$ cat config.mk
export PLATFORM = ihp-sg13g2
export DESIGN_NAME = text_scanout
export DESIGN_NICKNAME = d
export VERILOG_FILES = /design/src/rtl/text_scanout.sv
export SDC_FILE = /design/constraint.sdc
export NUM_CORES = 1
export LEC_CHECK = 0
export ABC_CLOCK_PERIOD_IN_PS = 1390
export BUFFER_PORTS_ARGS = -buffer_cell sg13g2_buf_2
export CAP_MARGIN = 25
export CORE_UTILIZATION = 55
export DETAILED_ROUTE_END_ITERATION = 7
export PLACE_DENSITY = 0.78
export SETUP_SLACK_MARGIN = 0.1
export SYNTH_ARGS = -nofsm -noshare
export SYNTH_HDL_FRONTEND = slang
export SYNTH_SLANG_ARGS = --single-unit
$ cat constraint.sdc
create_clock -name clk -period 1.39 [get_ports clk]
set_input_delay 0.139 -clock clk [delete_from_list [all_inputs] [get_ports clk]]
set_output_delay 0.139 -clock clk [all_outputs]
set_load 0.02 [all_outputs]
$ cat src/rtl/text_scanout.sv
// Text-mode scan-out: fetches character cells from the display RAM, looks up
// one glyph row per cell in the font ROM and serialises it as 4-bit colour
// indices, eight pixels per cell, MSB (leftmost) first.
module text_scanout #(
    parameter int TEXT_COLS = 80,
    parameter int TEXT_ROWS = 30,
    parameter int FONT_H    = 16,
    parameter int ADDR_W    = 12
) (
    input  logic                          clk,
    input  logic                          reset_n,
    input  logic                          frame_start_i,
    input  logic                          line_start_i,
    output logic                          rd_en_o,
    output logic [ADDR_W-1:0]             rd_addr_o,
    input  logic [15:0]                   rd_data_i,
    output logic [8+$clog2(FONT_H)-1:0]   font_addr_o,
    input  logic [7:0]                    font_data_i,
    output logic                          pix_valid_o,
    output logic [3:0]                    pix_color_o
);

    localparam int SCAN_W   = $clog2(FONT_H);
    localparam int LINE_PIX = TEXT_COLS * 8;
    localparam int CYC_W    = $clog2(LINE_PIX + 3);
    localparam int CELLS    = TEXT_COLS * TEXT_ROWS;

    typedef logic [ADDR_W-1:0] disp_addr_t;
    typedef enum logic [1:0] {IDLE, ACTIVE, DRAIN} state_t;

    state_t             state_reg, state_next;
    logic [CYC_W-1:0]   cyc_reg, cyc_next;      // cycles since line start
    disp_addr_t         base_reg, base_next;    // first cell of current text row
    logic [SCAN_W-1:0]  scan_reg, scan_next;    // glyph scanline
    logic [ADDR_W:0]    base_sum;
    logic               line_end;

    disp_addr_t         rd_addr_reg;
    logic [8+SCAN_W-1:0] font_addr_reg;
    logic               cap_reg;                // RAM data valid this cycle
    logic               ld_reg;                 // font data valid this cycle
    logic [3:0]         fore_reg, back_reg;     // colours of the cell being looked up
    logic [3:0]         cell_fore_reg, cell_back_reg; // colours of the cell being shifted
    logic [7:0]         shift_reg;
    logic [2:0]         left_reg;               // pixels still to shift from shift_reg
    logic               pix_valid_reg;
    logic [3:0]         pix_color_reg;

    // Last pixel of the line is on screen during the final DRAIN cycle.
    assign line_end = (state_reg == DRAIN) && (cyc_reg == CYC_W'(LINE_PIX + 2));
    assign base_sum = {1'b0, base_reg} + (ADDR_W+1)'(TEXT_COLS);

    // Next-state logic; a line start overrides everything and never advances the row.
    always_comb begin
        state_next = state_reg;
        cyc_next   = cyc_reg;
        base_next  = base_reg;
        scan_next  = scan_reg;
        case (state_reg)
            IDLE: begin
            end
            ACTIVE: begin
                cyc_next = cyc_reg + CYC_W'(1);
                if (cyc_reg == CYC_W'(LINE_PIX - 1))
                    state_next = DRAIN;
            end
            DRAIN: begin
                cyc_next = cyc_reg + CYC_W'(1);
                if (line_end) begin
                    state_next = IDLE;
                    cyc_next   = '0;
                    if (scan_reg == SCAN_W'(FONT_H - 1)) begin
                        scan_next = '0;
                        base_next = (base_sum >= (ADDR_W+1)'(CELLS)) ? '0 : base_sum[ADDR_W-1:0];
                    end else begin
                        scan_next = scan_reg + SCAN_W'(1);
                    end
                end
            end
            default: state_next = IDLE;
        endcase
        if (frame_start_i) begin
            base_next = '0;
            scan_next = '0;
        end
        if (line_start_i) begin
            state_next = ACTIVE;
            cyc_next   = '0;
            if (!frame_start_i) begin
                base_next = base_reg;
                scan_next = scan_reg;
            end
        end
    end

    // FSM and line-position registers.
    always_ff @(posedge clk) begin
        if (!reset_n) begin
            state_reg <= IDLE;
            cyc_reg   <= '0;
            base_reg  <= '0;
            scan_reg  <= '0;
        end else begin
            state_reg <= state_next;
            cyc_reg   <= cyc_next;
            base_reg  <= base_next;
            scan_reg  <= scan_next;
        end
    end

    // Cell fetch happens on the first cycle of every 8-cycle slot while ACTIVE.
    assign rd_en_o     = (state_reg == ACTIVE) && (cyc_reg[2:0] == 3'd0);
    assign rd_addr_o   = rd_addr_reg;
    // Font address follows RAM data in the cycle it arrives, then holds.
    assign font_addr_o = cap_reg ? {rd_data_i[7:0], scan_reg} : font_addr_reg;

    // Display address: loaded at line start, stepped after each fetch slot.
    always_ff @(posedge clk) begin
        if (!reset_n) begin
            rd_addr_reg <= '0;
        end else if (line_start_i) begin
            rd_addr_reg <= base_next;
        end else if ((state_reg == ACTIVE) && (cyc_reg[2:0] == 3'd7) &&
                     (cyc_reg != CYC_W'(LINE_PIX - 1))) begin
            rd_addr_reg <= rd_addr_reg + ADDR_W'(1);
        end
    end

    // Fetch pipeline: RAM data capture, then font lookup; a restart flushes it.
    always_ff @(posedge clk) begin
        if (!reset_n) begin
            cap_reg       <= 1'b0;
            ld_reg        <= 1'b0;
            fore_reg      <= '0;
            back_reg      <= '0;
            font_addr_reg <= '0;
        end else begin
            cap_reg <= rd_en_o && !line_start_i;
            ld_reg  <= cap_reg && !line_start_i;
            if (cap_reg) begin
                fore_reg      <= rd_data_i[11:8];
                back_reg      <= rd_data_i[15:12];
                font_addr_reg <= font_addr_o;
            end
        end
    end

    // Pixel shifter with registered colour output.
    always_ff @(posedge clk) begin
        if (!reset_n) begin
            shift_reg     <= '0;
            left_reg      <= '0;
            cell_fore_reg <= '0;
            cell_back_reg <= '0;
            pix_valid_reg <= 1'b0;
            pix_color_reg <= '0;
        end else if (line_start_i) begin
            left_reg      <= '0;
            pix_valid_reg <= 1'b0;
            pix_color_reg <= '0;
        end else if (ld_reg) begin
            shift_reg     <= {font_data_i[6:0], 1'b0};
            left_reg      <= 3'd7;
            cell_fore_reg <= fore_reg;
            cell_back_reg <= back_reg;
            pix_valid_reg <= 1'b1;
            pix_color_reg <= font_data_i[7] ? fore_reg : back_reg;
        end else if (left_reg != 3'd0) begin
            shift_reg     <= {shift_reg[6:0], 1'b0};
            left_reg      <= left_reg - 3'd1;
            pix_valid_reg <= 1'b1;
            pix_color_reg <= shift_reg[7] ? cell_fore_reg : cell_back_reg;
        end else begin
            pix_valid_reg <= 1'b0;
            pix_color_reg <= '0;
        end
    end

    assign pix_valid_o = pix_valid_reg;
    assign pix_color_o = pix_color_reg;

endmodule

# Word level (Yosys, flattened, before mapping)

Cells that the tools add are included.

Equal/unequal tests: 13
Reduce and logical (&&, ||, !) cells: 18
Bitwise gates (word level): 3
Magnitude comparators: 1
Add/sub/neg operators: 5
Mux-type cells: 32

Operators with widths:

| kind                  | count |
|---|---|
| $mux 12               | 10 |
| $mux 4                | 10 |
| $eq 10x10->1 const B  | 2 |
| $pmux 10 s2           | 1 |
| $mux 8                | 2 |
| $add 12x7->13 const B | 1 |
| $ge 13x12->1 const B  | 1 |
| $add 12x1->12 const B | 1 |
| $add 10x1->10 const B | 1 |
| $mux 10               | 1 |
| $ne 10x10->1 const B  | 1 |
| $ne 2x2->1 const B    | 4 |
| $logic_and 1x1->1     | 6 |
| $mux 3                | 2 |
| $ne 3x3->1 const B    | 2 |
| $pmux 2 s3            | 1 |
| $reduce_and 3->1      | 2 |
| $reduce_bool 2->1     | 3 |
| $add 4x1->4 const B   | 1 |
| $eq 4x4->1 const B    | 1 |
| $mux 2                | 2 |
| $reduce_and 2->1      | 2 |
| $eq 3x3->1 const B    | 1 |
| $logic_not 3->1       | 1 |
| 9 further kinds       | 13 |

Flip-flop bits (word level): 86
Input port bits: 28
Output and inout bits: 30

# Logic depth before layout (Yosys ltp)

Gate-level depths: netlist of the first run.

Depth in word-level cells: 10
Depth in mapped cells: 8
Mapped depth without buffers: 5

# Worst setup path after synthesis of the first run

Ideal clock, no wire load.

Path type: reg2reg
From: register rd_addr_reg[1] (netlist: rd_addr_o[1])
To: register rd_addr_reg[11] (netlist: rd_addr_o[11])
Required time: 1.272 ns
Cell stages (with the launch flop): 7
Slack: 0.243 ns
Arrival: 1.029 ns
Cells stage by stage: dfrbpq_1 -> nand3_1 -> buf_1 -> or4_1 -> nor4_1 -> a221oi_1 -> nor2b_1

Word-level cells in the longest chain between the ends: 3

Ends and longest elaborated chain:

| item                     | line | RTL |
|---|---|---|
| start: declaration       | 38   | `disp_addr_t rd_addr_reg;` |
| start signal: assignment | 122  | `rd_addr_reg <= base_next;` |
| start signal: assignment | 125  | `rd_addr_reg <= rd_addr_reg + ADDR_W'(1);` |
| $add 12x1->12            | 125  |  |
| $mux 12                  | 123  | `end else if ((state_reg == ACTIVE) && (cyc_reg[2:0] == 3'd7) &&` |
| $mux 12                  | 121  | `end else if (line_start_i) begin` |

Every way passes these cells. The select of a mux whose other input is x is not followed.
A chain may end at the register's enable or synchronous reset.

# Worst setup path in the final report of the first run

From: register cyc_reg[7]
To: register base_reg[8]

Word-level cells in the longest chain between the ends: 7

Ends and longest elaborated chain:

| item                     | line | RTL |
|---|---|---|
| start: declaration       | 32   | `logic [CYC_W-1:0] cyc_reg, cyc_next;` |
| start signal: assignment | 105  | `cyc_reg <= cyc_next;` |
| $eq 10x10->1 (*)         | 50   | `assign line_end = (state_reg == DRAIN) && (cyc_reg == CYC_W'(LINE_PIX + 2));` |
| $logic_and 1x1->1 (*)    | 50   |  |
| $mux 12 (*)              | 69   | `if (line_end) begin` |
| $mux 12 (*)              | 59   | `case (state_reg)` |
| $mux 12 (*)              | 82   | `if (frame_start_i) begin` |
| $mux 12                  | 89   | `if (!frame_start_i) begin` |
| $mux 12 (*)              | 86   | `if (line_start_i) begin` |
| end signal: assignment   | 106  | `base_reg <= base_next;` |
| end: declaration         | 33   | `disp_addr_t base_reg, base_next;` |

Mark *: on every way between the ends. The rest lies on a longest branch, timed or not.

==> flow_metrics.env, run 1 <==
export IMPL_numCtsBuffers=17
export IMPL_clockRootBuffer="buf_4"
export IMPL_routed_wl_um=14400
export IMPL_crit_type="flop to flop"
export IMPL_peakVddDrop_mv=9.39
export IMPL_syn_avg_cell_area_um2=17.0
export IMPL_wire_per_inst_um=21.7
export IMPL_ys_seq_elements=85
export IMPL_synth_distinct_cells=32
export IMPL_p_leak_nw=309
export IMPL_syn_instance_count=463
export IMPL_synthesis_area_um2=7880
export IMPL_gp_congestion=0.500
export IMPL_ys_flop_type="dfrbpq_1"
export IMPL_setup_tns_ns=0
export IMPL_clk_pin_slew_ns=0.04
export IMPL_drv_slew=0
export IMPL_critPathMaxFanout=7
export IMPL_drv_fanout=1
export IMPL_start_util=0.565
export IMPL_synth_top_area_cell="dfrbpq_1"
export IMPL_period_needed_ns=1.24
export IMPL_yosysWarnings=1
export IMPL_die_w_um=155
export IMPL_synth_area_leaders="dfrbpq_1 (53%), mux2_1 (6.0%), a21oi_1 (4.5%)"
export IMPL_io_buffers=57
export IMPL_drive_above_1_share=0.149
export IMPL_instances_no_fill=666
export IMPL_core_area_um2=13900
export IMPL_grt_total_usage=0.0836
export IMPL_grt_pass1_vias=3769
export IMPL_cp_arrival_ns=1.46
export IMPL_cp_required_ns=1.60
export IMPL_synth_top_area_share=0.528
export IMPL_clock_path_buffers=2
export IMPL_cts_tree="built"
export IMPL_vias=3750
export IMPL_clk_insertion_delay_late_ns=0.34
export IMPL_boundaryPins=58
export IMPL_area_growth_pct=24.6
export IMPL_fin_skew_ns=0.00669
export IMPL_stdcell_area_um2=9820
export IMPL_end_kind="flop"
export IMPL_tightest_slew_ns=0.242
export IMPL_start_kind="flop"
export IMPL_fp_dieH_um=155
export IMPL_row_count=31
export IMPL_p_total_w=0.00512
export IMPL_dp_slack_ns=0.0607
export IMPL_grt_overflow=0
export IMPL_ant_nets=0
export IMPL_hold_viol_final=0
export IMPL_place_area_um2=9000
export IMPL_violations="max-fanout violations"
export IMPL_yosysSeqAreaShare=0.528
export IMPL_htreeDepth=4
export IMPL_drt_iter0_markers=209
export IMPL_dp_cells=610
export IMPL_grt_max_degree=17
export IMPL_period_share=0.893
export IMPL_antenna_found_initial=0
export IMPL_hpwl_um=10700
export IMPL_min_path_type="input pin to flop"
export IMPL_outcome="finished, violations left"
export IMPL_nFillCells=658
export IMPL_yosys_top_cells_count="dfrbpq_1 (85), nand2_1 (45), nor2_1 (44)"
export IMPL_viasPerCell=5.63
export IMPL_clock_sinks=85
export IMPL_grt_pass1_wl_um=23100
export IMPL_taps=0
export IMPL_fmax_ghz=0.805
export IMPL_slew_headroom=0.903
export IMPL_yosysMostFrequentCell="dfrbpq_1"
export IMPL_rsz0062_at_grt="yes"
export IMPL_dr_pass1_iters=4
export IMPL_die_area_um2=23900
export IMPL_cap_violations=0
export IMPL_worst_slack_ns=0.148
export IMPL_setup_viol=0
export IMPL_drc_errors=0
export IMPL_powerDensity_nw_per_um2=521
export IMPL_fin_nets=685
export IMPL_antenna_cells=0
[logic make-up (layout without fill, tap and decap cells)]
group / after synthesis / in the layout / synth area share
other: 1 / 85 / 0.000921
XOR/XNOR: 20 / 20 / 0.0368
multiplexers: 26 / 26 / 0.0599
AND/OR/NAND/NOR: 193 / 193 / 0.216
buffers and inverters: 51 / 170 / 0.0502
flip-flops: 85 / 85 / 0.528
AO/OA/AOI/OAI: 87 / 87 / 0.107
[critical path, cell delays in order (launching register included)]
cell and delay [ns]:
dfrbpq_2 0.21, nor2b_2 0.11, nand4_1 0.19, buf_1 0.13, nor4_2 0.16, buf_8 0.13
nand4_1 0.11, a21oi_1 0.09
[power breakdown]
| part | internal, W | switching, W | total, W |
|---|---|---|---|
| Clock | 0.000892 | 0.000655 | 0.00155 |
| Combinational | 0.0000916 | 0.000126 | 0.000217 |
| Sequential | 0.00334 | 0.0000152 | 0.00336 |
[routing by layer]
layer,track usage,vias up,wire [um]
Metal1,-,1969,-
Metal4,0.00172,0,407
Metal5,0,-,0
Metal3,0.127,90,6340
Metal2,0.216,1691,7690
[per-stage QoR]
stage / hold WS (ns) / utilization
global placement: 0.273 / 0.645
detailed placement: 0.278 / 0.645
CTS: 0.0554 / 0.694
floorplan: 0.245 / -
global route: 0.0436 / 0.704
finish: 0.0617 / 0.704
[path summary, 6_finish.rpt]
check,startpoint,endpoint,slack [ns],cells past startpoint
worst max-delay path,cyc_reg[7],base_reg[8],0.15,7
worst min-delay path,reset_n,state_reg[1],0.06,3
worst max register to register,cyc_reg[7],base_reg[8],0.15,7
worst min register to register,base_reg[0],base_reg[0],0.29,2
[repair_timing]
action | in CTS | in global routing
gates resized for setup | 3 | 11
pin swaps | 3 | 8
hold endpoints to repair | 10 | 0
setup endpoints to repair | 26 | 28
hold buffers | 10 | 0
setup buffers | 4 | 14
[cell usage in the layout, fill, tap and decap left out, types with 16 or more instances in the layout]
cell	n
buf_1	45
a21oi_1	39
nor3_1	19
tiehi	85
buf_2	66
o21ai_1	31
dfrbpq_1	80
nand2_1	45
inv_1	29
mux2_1	26
buf_8	17
nor2_1	44
and2_1	16
[cell type report]
cell class | count | area, um2 | area share
clock buffer | 17 | 392 | 0.0399
clock inverter | 11 | 59.9 | 0.00610
inverter | 18 | 98.0 | 0.00998
multi-input combinational | 326 | 3340 | 0.340
sequential | 85 | 4170 | 0.425
tie | 85 | 617 | 0.0628
timing repair buffer | 124 | 1140 | 0.116
(Power assumes the default switching activity.)
==> run 2, diff against run 1 <==
- CORE_UTILIZATION: 55 -> 58
- PLACE_DENSITY: 0.78 -> 0.82
==> run 2 against run 1 <==
The run still ends with max-fanout violations unresolved. Clock power about the same. Die area is 4.0% lower. First-iteration DRC count is 6.7% higher. Via count fell by 0.29%. Worst hold slack got worse by 0.048 ns. Sequential power hardly changed. Clock skew fell by 0.0022 ns. Final area down 0.78%. Critical path type unchanged.
==> flow_metrics.env, run 2 (synthesized netlist as in run 1, its figures left out) <==
export IMPL_fin_nets=675
export IMPL_slew_headroom=0.905
export IMPL_wire_per_inst_um=21.9
export IMPL_tightest_slew_ns=0.239
export IMPL_cpMostUsedCell="buf_1"
export IMPL_peakVddDrop_mv=7.64
export IMPL_setup_tns_ns=0
export IMPL_vias=3739
export IMPL_clk_insertion_delay_late_ns=0.33
export IMPL_outcome="finished, violations left"
export IMPL_ant_nets=0
export IMPL_instances_no_fill=656
export IMPL_setup_viol=0
export IMPL_routed_wl_um=14400
export IMPL_drv_slew=0
export IMPL_core_area_um2=13200
export IMPL_cts_tree="built"
export IMPL_area_growth_pct=23.6
export IMPL_start_util=0.598
export IMPL_clk_pin_slew_ns=0.04
export IMPL_layout_common_cells="tiehi (85), dfrbpq_1 (80), buf_2 (70), nand2_1 (45), nor2_1 (44)"
export IMPL_cpMaxStageDelayCell="dfrbpq_1"
export IMPL_critPathMaxFanout=5
export IMPL_drive_above_1_share=0.159
export IMPL_gp_congestion=0.502
export IMPL_min_path_type="input pin to flop"
export IMPL_boundaryPins=58
export IMPL_drv_fanout=1
export IMPL_clockRootBuffer="buf_4"
export IMPL_period_share=0.879
export IMPL_use_metal3=0.130
export IMPL_clock_path_buffers=2
export IMPL_grt_pass1_vias=3744
export IMPL_dp_cells=605
export IMPL_top_usage_layer="Metal2"
export IMPL_io_buffers=57
export IMPL_viasPerCell=5.70
export IMPL_cap_violations=0
export IMPL_drc_errors=0
export IMPL_clock_sinks=85
export IMPL_rsz0062_at_grt="yes"
export IMPL_numCtsBuffers=17
export IMPL_fmax_ghz=0.819
export IMPL_cp_required_ns=1.61
export IMPL_grt_pass1_wl_um=23400
export IMPL_hpwl_um=10400
export IMPL_grt_overflow=0
export IMPL_slowest_delay_ns=0.21
export IMPL_violations="max-fanout violations"
export IMPL_p_leak_nw=264
export IMPL_dr_pass1_iters=4
export IMPL_period_needed_ns=1.22
export IMPL_antenna_cells=0
export IMPL_grt_util_metal2=0.227
export IMPL_grtUsagemetal4=0.00217
export IMPL_drt_iter0_markers=223
export IMPL_place_area_um2=8970
export IMPL_stdcell_area_um2=9740
export IMPL_worst_slack_ns=0.169
export IMPL_antenna_found_initial=0
export IMPL_dp_slack_ns=0.0787
export IMPL_fin_skew_ns=0.00448
export IMPL_die_area_um2=23000
export IMPL_row_count=30
export IMPL_final_common_cell="tiehi"
export IMPL_grt_max_degree=17
export IMPL_cp_arrival_ns=1.44
export IMPL_htreeDepth=4
export IMPL_powerDensity_nw_per_um2=525
export IMPL_grt_total_usage=0.0867
export IMPL_hold_viol_final=0
export IMPL_end_kind="flop"
export IMPL_taps=0
export IMPL_path_cells="nand4_1 > nor4_2 > buf_2 > o21ai_1 > buf_1 > buf_1 > a21oi_1 > nor2b_1"
export IMPL_start_kind="flop"
export IMPL_fp_dieH_um=152
export IMPL_crit_type="flop to flop"
export IMPL_die_w_um=152
[run 2: final cells by class]
cell class | count | area (um2)
fill | 594 | 3430
tie | 85 | 617
clock inverter | 11 | 59.9
timing repair buffer | 114 | 1060
clock buffer | 17 | 392
sequential | 85 | 4170
inverter | 18 | 98.0
multi-input combinational | 326 | 3340
[run 2: repair_timing]
action                                  in CTS  in global routing
hold buffers                                 9                  0
setup buffers                                7                  7
gates resized for setup                      3                 14
endpoints found under the setup margin      24                 25
endpoints found under the hold margin        9                  0
pin swaps                                    3                  7
[run 2: metal layers]
metal,up-vias,wire length [um],share of wire
Metal1,1946,-,-
Metal2,1678,7570,0.53
Metal3,115,6020,0.42
Metal4,0,807,0.056
Metal5,-,0,0
[run 2: worst max-delay path, delay by kind of cell (launching register included)]
| kind | cells | cell delay [ns] |
|---|---|---|
| AO/OA/AOI/OAI | 2 | 0.19 |
| buffers and inverters | 3 | 0.33 |
| AND/OR/NAND/NOR | 3 | 0.38 |
| flip-flops | 1 | 0.21 |
[run 2: power by group]
group | switching [W] | total, W | internal [W]
logic | 0.000126 | 0.000218 | 0.0000912
registers | 0.0000152 | 0.00336 | 0.00334
clock network | 0.000650 | 0.00154 | 0.000891
total | 0.000791 | 0.00511 | 0.00432
[run 2: through the flow]
step / util / power, W / hold slack, ns
2_1_floorplan: - / 0.00351 / 0.245
3_3_place_gp: 0.681 / 0.00358 / 0.270
3_5_place_dp: 0.681 / 0.00358 / 0.275
4_1_cts: 0.731 / 0.00513 / 0.00261
5_1_grt: 0.740 / 0.00527 / 0.0242
6_report: 0.740 / 0.00511 / 0.0137
[run 2: path summary, 6_finish.rpt]
path	slack [ns]	end	cells after the start	from
max	0.17	rd_addr_o[11]	8	cyc_reg[6]
min	0.01	shift_reg[1]	3	font_data_i[0]
max reg2reg	0.17	rd_addr_o[11]	8	cyc_reg[6]
min reg2reg	0.28	base_reg[0]	2	base_reg[0]
